==> config.mk <==
export PLATFORM = ihp-sg13g2
export DESIGN_NAME = regfile_wr_arbiter
export DESIGN_NICKNAME = d
export VERILOG_FILES = /design/src/rtl/regfile_wr_arbiter.sv
export SDC_FILE = /design/constraint.sdc
export NUM_CORES = 1
export LEC_CHECK = 0
export BUFFER_PORTS_ARGS = -buffer_cell sg13g2_buf_2
export CAP_MARGIN = 40
export CORE_ASPECT_RATIO = 0.6
export CORE_UTILIZATION = 57
export DETAILED_ROUTE_END_ITERATION = 12
export PLACE_DENSITY = 0.87
export SLEW_MARGIN = 15
export SYNTH_ARGS = -nofsm -noshare
export SYNTH_HDL_FRONTEND = slang
export SYNTH_SLANG_ARGS = --single-unit
==> constraint.sdc <==
create_clock -name clock -period 2 [get_ports clock]
set_input_delay 0 -clock clock [delete_from_list [all_inputs] [get_ports clock]]
set_output_delay 0 -clock clock [all_outputs]
set_load 0.02 [all_outputs]
==> src/rtl/regfile_wr_arbiter.sv <==
// Two-requester arbiter for the register-file write port: one-entry buffers, round-robin
// with age ordering on same-register collisions, read-hazard flags. Optional forwarding: REGARB_FWD_EN.
module regfile_wr_arbiter #(
  parameter int DATA_W = 32,
  parameter int ADDR_W = 5
) (
  input  logic              clock,
  input  logic              ctrl_reset_n,
  input  logic              a_req,
  input  logic [ADDR_W-1:0] a_addr,
  input  logic [DATA_W-1:0] a_data,
  output logic              a_ready,
  input  logic              b_req,
  input  logic [ADDR_W-1:0] b_addr,
  input  logic [DATA_W-1:0] b_data,
  output logic              b_ready,
  input  logic [ADDR_W-1:0] rd_addr1,
  input  logic [ADDR_W-1:0] rd_addr2,
  output logic              rd_hit1,
  output logic              rd_hit2,
  output logic [DATA_W-1:0] fwd_data1,
  output logic [DATA_W-1:0] fwd_data2,
  output logic              ctrl_writeEnable,
  output logic [ADDR_W-1:0] ctrl_writeReg,
  output logic [DATA_W-1:0] data_writeReg
);

  logic              r_a_vld;
  logic              r_b_vld;
  logic [ADDR_W-1:0] r_a_addr;
  logic [ADDR_W-1:0] r_b_addr;
  logic [DATA_W-1:0] r_a_data;
  logic [DATA_W-1:0] r_b_data;
  logic              r_a_older;
  logic              r_last_b;

  logic              w_gnt_a;
  logic              w_gnt_b;
  logic              w_load_a;
  logic              w_load_b;
  logic [ADDR_W-1:0] w_sel_addr;
  logic [DATA_W-1:0] w_sel_data;

  // Grant looks at buffered entries only, so a request is never granted on arrival.
  always_comb begin
    w_gnt_a = 1'b0;
    w_gnt_b = 1'b0;
    if (r_a_vld && r_b_vld) begin
      if (r_a_addr == r_b_addr) begin
        w_gnt_a = r_a_older;
        w_gnt_b = !r_a_older;
      end else begin
        w_gnt_a = r_last_b;
        w_gnt_b = !r_last_b;
      end
    end else begin
      w_gnt_a = r_a_vld;
      w_gnt_b = r_b_vld;
    end
  end

  assign a_ready    = !r_a_vld | w_gnt_a;
  assign b_ready    = !r_b_vld | w_gnt_b;
  assign w_load_a   = a_req & a_ready & (a_addr != '0);
  assign w_load_b   = b_req & b_ready & (b_addr != '0);
  assign w_sel_addr = w_gnt_a ? r_a_addr : r_b_addr;
  assign w_sel_data = w_gnt_a ? r_a_data : r_b_data;

  // Buffer control: a refill wins over the clear of a granted entry.
  always_ff @(posedge clock) begin
    if (!ctrl_reset_n) begin
      r_a_vld   <= 1'b0;
      r_b_vld   <= 1'b0;
      r_a_older <= 1'b1;
      r_last_b  <= 1'b1;
    end else begin
      if (w_load_a)     r_a_vld <= 1'b1;
      else if (w_gnt_a) r_a_vld <= 1'b0;
      if (w_load_b)     r_b_vld <= 1'b1;
      else if (w_gnt_b) r_b_vld <= 1'b0;
      if (w_load_a && w_load_b) r_a_older <= 1'b1;
      else if (w_load_a)        r_a_older <= 1'b0;
      else if (w_load_b)        r_a_older <= 1'b1;
      if (w_gnt_a)      r_last_b <= 1'b0;
      else if (w_gnt_b) r_last_b <= 1'b1;
    end
  end

  always_ff @(posedge clock) begin
    if (w_load_a) begin
      r_a_addr <= a_addr;
      r_a_data <= a_data;
    end
    if (w_load_b) begin
      r_b_addr <= b_addr;
      r_b_data <= b_data;
    end
  end

  // Write-port output stage
  always_ff @(posedge clock) begin
    if (!ctrl_reset_n) begin
      ctrl_writeEnable <= 1'b0;
      ctrl_writeReg    <= '0;
      data_writeReg    <= '0;
    end else if (w_gnt_a || w_gnt_b) begin
      ctrl_writeEnable <= 1'b1;
      ctrl_writeReg    <= w_sel_addr;
      data_writeReg    <= w_sel_data;
    end else begin
      ctrl_writeEnable <= 1'b0;
    end
  end

  logic w_m1_a, w_m1_b, w_m1_w, w_nz1;
  logic w_m2_a, w_m2_b, w_m2_w, w_nz2;

  assign w_nz1  = (rd_addr1 != '0);
  assign w_m1_a = r_a_vld && (r_a_addr == rd_addr1);
  assign w_m1_b = r_b_vld && (r_b_addr == rd_addr1);
  assign w_m1_w = ctrl_writeEnable && (ctrl_writeReg == rd_addr1);
  assign w_nz2  = (rd_addr2 != '0);
  assign w_m2_a = r_a_vld && (r_a_addr == rd_addr2);
  assign w_m2_b = r_b_vld && (r_b_addr == rd_addr2);
  assign w_m2_w = ctrl_writeEnable && (ctrl_writeReg == rd_addr2);

  assign rd_hit1 = w_nz1 && (w_m1_a || w_m1_b || w_m1_w);
  assign rd_hit2 = w_nz2 && (w_m2_a || w_m2_b || w_m2_w);

`ifdef REGARB_FWD_EN
  // Youngest matching source wins: younger buffer, then older buffer, then output stage.
  function automatic logic [DATA_W-1:0] fwd_sel(
    input logic              nz,
    input logic              ma,
    input logic              mb,
    input logic              mw,
    input logic              a_older,
    input logic [DATA_W-1:0] da,
    input logic [DATA_W-1:0] db,
    input logic [DATA_W-1:0] dw
  );
    logic [DATA_W-1:0] res;
    res = '0;
    if (!nz)           res = '0;
    else if (ma && mb) res = a_older ? db : da;
    else if (ma)       res = da;
    else if (mb)       res = db;
    else if (mw)       res = dw;
    return res;
  endfunction

  assign fwd_data1 = fwd_sel(w_nz1, w_m1_a, w_m1_b, w_m1_w, r_a_older,
                             r_a_data, r_b_data, data_writeReg);
  assign fwd_data2 = fwd_sel(w_nz2, w_m2_a, w_m2_b, w_m2_w, r_a_older,
                             r_a_data, r_b_data, data_writeReg);
`else
  assign fwd_data1 = '0;
  assign fwd_data2 = '0;
`endif

endmodule

==> Word level (Yosys, flattened, before mapping) <==
Index checks and enable logic that the tools add are counted.
{ "word_totals": {"inputBits": 88, "register_bits": 116, "output_inout_bits": 106, "wordCells": 68} }
{ "classes": {"reduce_logical": 28, "n_mux": 15, "n_bitwise": 7, "n_eq_ne": 7} }
{ "ops": {"columns": ["operator", "count"], "rows": [
  ["$eq A5 B5 Y1", 7],
  ["$mux W32", 1],
  ["$reduce_bool A5 Y1", 4],
  ["$mux W1", 13],
  ["$logic_and A1 B1 Y1", 10],
  ["$reduce_bool A2 Y1", 4],
  ["$logic_or A1 B1 Y1", 5],
  ["$mux W5", 1],
  ["$and A1 B1 Y1", 4],
  ["$logic_not A1 Y1", 4],
  ["$or A1 B1 Y1", 2],
  ["$reduce_or A2 Y1", 1],
  ["$not A1 Y1", 1]
]} }

==> Logic depth before layout (Yosys ltp) <==
{ "logic_depth": {"depth_word": 8, "depth_mapped": 10, "ltp_nobuf": 6} }

==> Worst setup path after synthesis <==
Ideal clock, no wire load.
{ "synth_timing": {"path_type": "register -> register", "startpoint": "register r_b_addr[0]", "endpoint": "register r_b_data[10]", "path_buffers": 3, "arrival_time_ns": 1.388, "setup_ns": 0.122, "period_less_slack_ns": 1.510, "slack_ns": 0.490, "t_required_ns": 1.878, "stages_incl_launch_ff": 10, "cell_sequence": "dfrbpq_1 > buf_8 > xnor2_1 > and3_2 > a21oi_2 > o21ai_1 > nor2b_2 > buf_8 > buf_16 > mux2_1"} }
{ "synth_between": {"elab_chain_len": 6} }
{ "synth_rtl": {"columns": ["item", "line_no", "rtl"], "rows": [
  ["from (decl)", "31", "logic [ADDR_W-1:0] r_b_addr;"],
  ["from (signal assigned)", "95", "r_b_addr <= b_addr;"],
  ["$eq A5 B5 Y1", "49", "if (r_a_addr == r_b_addr) begin"],
  ["$mux W1", "49", null],
  ["$mux W1", "48", "if (r_a_vld && r_b_vld) begin"],
  ["$or A1 B1 Y1", "63", "assign b_ready = !r_b_vld | w_gnt_b;"],
  ["via b_ready", "16", "output logic b_ready,"],
  ["$and A1 B1 Y1 (2 in a row)", "65", "assign w_load_b = b_req & b_ready & (b_addr != '0);"],
  ["to (signal assigned)", "96", "r_b_data <= b_data;"],
  ["to (decl)", "33", "logic [DATA_W-1:0] r_b_data;"]
]} }
The timed path passes the listed nets, and every way through them passes these cells.
A chain may end at the register's enable or synchronous reset.

==> Worst setup path in the final report <==
{ "layout_timing": {"startpoint": "register r_b_addr[3]", "endpoint": "register data_writeReg[4]"} }
{ "layout_between": {"elab_chain_len": 4, "elab_cells_between_ends": 7, "classes_between": "eq/ne: 1; mux: 5; reduce/logical: 1"} }
{ "layout_rtl": {"columns": ["item", "line_no", "rtl"], "rows": [
  ["$eq A5 B5 Y1 *", "49", null],
  ["$mux W1", "49", null],
  ["$mux W1", "48", null],
  ["$mux W32 / $logic_or A1 B1 Y1 (equally long branches)", "67, 106", null],
  ["to (signal assigned)", "109", "data_writeReg <= w_sel_data;"],
  ["to (decl)", "25", "output logic [DATA_W-1:0] data_writeReg"]
]} }
Every way passes the cells marked *; elsewhere a longest branch is shown, timed or not.

==> results.py <==
metrics = {
    "cells_and_area": {
        "final_layout_size_suffix_gt1_share_pct": 21.8,
        "area_growth_syn_to_layout_pct": 43.6,
        "diodes": 0,
        "fin_area_um2": 15100,
        "multiInputGateArea_um2": 3800,
        "fillers": 550,
        "layout.nets": 948,
        "seqCellArea_um2": 5680,
    },
    "critical_path": {
        "worst-setup-path-type": "register to register",
        "endpoint_kind": "register",
        "r2r_start": "r_b_addr[3]",
        "arrival_ns": 1.96,
        "crit_fanout": 8,
        "start_kind": "register",
        "crit_path_start": "r_b_addr[3]",
        "worstPathRequired_ns": 2.24,
    },
    "routing": {
        "route.detailed.drc": 0,
        "num_vias": 4477,
        "antenna_left": 0,
        "first_pass_iters": 4,
        "wl_metal4_um": 511,
        "routedWlPerCell_um": 29.1,
        "drt-initial-drc-count": 263,
        "wl_metal3_um": 10500,
        "vias_per_cell": 5.15,
        "metal2_length_um": 14300,
        "wirelength_um": 25300,
    },
    "place": {
        "port_buffers": 129,
        "dpl_cell_area_um2": 12200,
        "globalplace.congestion": 0.564,
        "dpl.hpwl_um": 17300,
    },
    "logic_synthesis": {
        "netlist.area_leader.share_pct": 54.1,
        "ys_top_cells_by_area": "dfrbpq_1 (54%), mux2_1 (19%), buf_1 (5.1%)",
        "synth_cells": 489,
        "syn_avg_cell_area_um2": 21.5,
        "synth_warnings": 1,
        "ys_dominant_reg_cell": "dfrbpq_1",
        "ys_seq_area_share_pct": 54.1,
        "syn_area_um2": 10500,
        "synth_seq_cells": 116,
        "yosysMostFrequentCell": "dfrbpq_1",
        "yosysTopAreaCell": "dfrbpq_1",
        "synth.distinct_cells": 28,
        "synthTopCellsByCount": "dfrbpq_1 (116), mux2_1 (109), buf_1 (74)",
    },
    "status": {
        "outcome": "finished with violations",
        "violations": "fanout limit",
    },
    "cts": {
        "cts_num_sinks": 116,
        "max-clock-path-buffers": 3,
        "cts-htree-levels": 5,
        "insertion_delay_ns": 0.36,
        "post-cts-setup-buffers": 0,
        "path_clk_slew_ns": 0.02,
        "cts_root_buffer": "buf_8",
        "cts_buffers": 49,
        "cts_tree": "done",
    },
    "floorplan": {
        "die_h_um": 140,
        "tap_cells": 0,
        "coreArea_um2": 17800,
        "rows": 27,
        "start_util_pct": 58.9,
        "die_area_um2": 29500,
        "chipWidth_um": 210,
        "ioPinCount": 194,
    },
    "global_routing": {
        "grt_pass1_wl_um": 38000,
        "antenna_found_initial": 0,
        "track_usage_pct": 11.6,
        "grt_start_max_net_pins": 17,
        "grt_pass1_vias": 4906,
        "overflow": 0,
    },
    "run": {
        "drv_cap": 0,
    },
    "power": {
        "p_leak_nw": 329,
        "p_per_area_nw_per_um2": 508,
        "ir_drop_mv": 4.80,
    },
    "timing": {
        "period_minus_slack_ns": 1.71,
        "slew_headroom_pct": 85.3,
        "setup-tns-final_ns": 0,
        "setup_viol": 0,
        "fmax_mhz": 583,
        "rsz0062_at_grt": "no",
        "maxSlewViolCount": 0,
        "hold_viol_final": 0,
        "fin_skew_ns": 0.00583,
        "finalCritPeriodShare_pct": 85.7,
        "fanout_violations": 1,
        "worst_pin_slew_ns": 0.369,
    },
    "min_path": {
        "hp-start": "b_addr[4]",
        "min_path_type": "primary input to register",
    },
}
==> power by group <==
group          total (W)  internal [W]  switching, W
Clock            0.00333       0.00238      0.000944
Sequential       0.00354       0.00341      0.000126
Combinational   0.000799      0.000428      0.000371
Total            0.00766       0.00622       0.00144
==> cell usage in the layout (no fill, tap or decap) <==
cell type | Yosys | routed
xor2_1 | 24 | 24
nor2b_2 | 1 | 1
a21o_1 | 39 | 39
tiehi | 1 | 116
and3_2 | 1 | 1
nand3b_1 | 2 | 2
nand4_1 | 1 | 1
nand3_1 | 9 | 9
nor2_1 | 3 | 3
a21oi_2 | 1 | 1
nor4_1 | 8 | 8
buf_1 | 74 | 22
buf_16 | 2 | 16
and2_1 | 43 | 43
buf_8 | 8 | 33
dlygate4sd3_1 | 0 | 78
a22oi_1 | 2 | 2
dfrbpq_1 | 116 | 116
inv_1 | 6 | 18
mux2_1 | 109 | 109
nand2_1 | 3 | 3
and3_1 | 1 | 1
o21ai_1 | 7 | 7
buf_2 | 4 | 138
a21oi_1 | 2 | 2
xnor2_1 | 11 | 11
or4_1 | 2 | 2
tielo | 1 | 64
==> critical path, stage by stage (launching register included) <==
cell and delay, ns:
dfrbpq_1 0.26, xnor2_1 0.15, and3_2 0.19, a21oi_2 0.07, o21ai_1 0.13, buf_2 0.18
buf_1 0.27, mux2_1 0.23, a21o_1 0.12
==> metal layers <==
layer | GRT usage (%) | vias to the layer above | part of all wire (%)
Metal5 | 0 | - | 0
Metal4 | 0.355 | 0 | 2.0
Metal3 | 16.9 | 92 | 41
Metal2 | 30.8 | 2115 | 57
Metal1 | - | 2270 | -
==> what timing repair did <==
item,in CTS,in global routing
hold buffers,78,0
endpoints found under the setup margin,0,0
resized for setup,0,0
hold endpoints to repair,78,0
==> cell families (layout without fill, tap and decap cells) <==
| logic type | Yosys count | in the layout | share of synthesized area (%) |
|---|---|---|---|
| AND/OR/NAND/NOR | 74 | 74 | 6.72 |
| flip-flops | 116 | 116 | 54.1 |
| buffers and inverters | 102 | 305 | 9.54 |
| AO/OA/AOI/OAI | 51 | 51 | 5.84 |
| multiplexers | 109 | 109 | 18.8 |
| XOR/XNOR | 35 | 35 | 4.84 |
| other | 2 | 180 | 0.138 |
==> registers in the layout (all words and copies together) (netlist names) <==
name	flops
r_last_b	1
r_a_addr	5
r_b_vld	1
ctrl_writeReg	5
r_a_older	1
r_b_addr	5
data_writeReg	32
r_a_vld	1
r_a_data	32
r_b_data	32
ctrl_writeEnable	1
==> cell type report <==
type                    instances  area share [%]
multi-input cells             269            25.2
repair buffers                238            17.8
clock inverters                12           0.433
tie cells                     180            8.66
flip-flops and latches        116            37.7
clock buffers                  49            9.97
inverters                       6           0.217
==> stage by stage <==
stage          cells  setup slack [ns]  hold slack (ns)  util, %  power (W)
6_report         870             0.286           0.0480     84.6    0.00766
5_1_grt          870             0.127           0.0736     84.6    0.00789
4_1_cts          870             0.297           0.0250     84.6    0.00765
3_5_place_dp     731             0.311            0.180     68.6    0.00422
3_3_place_gp     731             0.360            0.159     68.6    0.00418
2_1_floorplan    667             0.490           0.0643        -    0.00405
==> path summary, 6_finish.rpt <==
path / to / slack, ns / depth (start not counted)
worst max-delay path: data_writeReg[4] / 0.29 / 8
worst min-delay path: r_b_vld / 0.05 / 4
worst max register to register: data_writeReg[4] / 0.29 / 8
worst min register to register: r_b_data[22] / 0.32 / 1
Note: power is estimated with default switching activity, not from simulation.
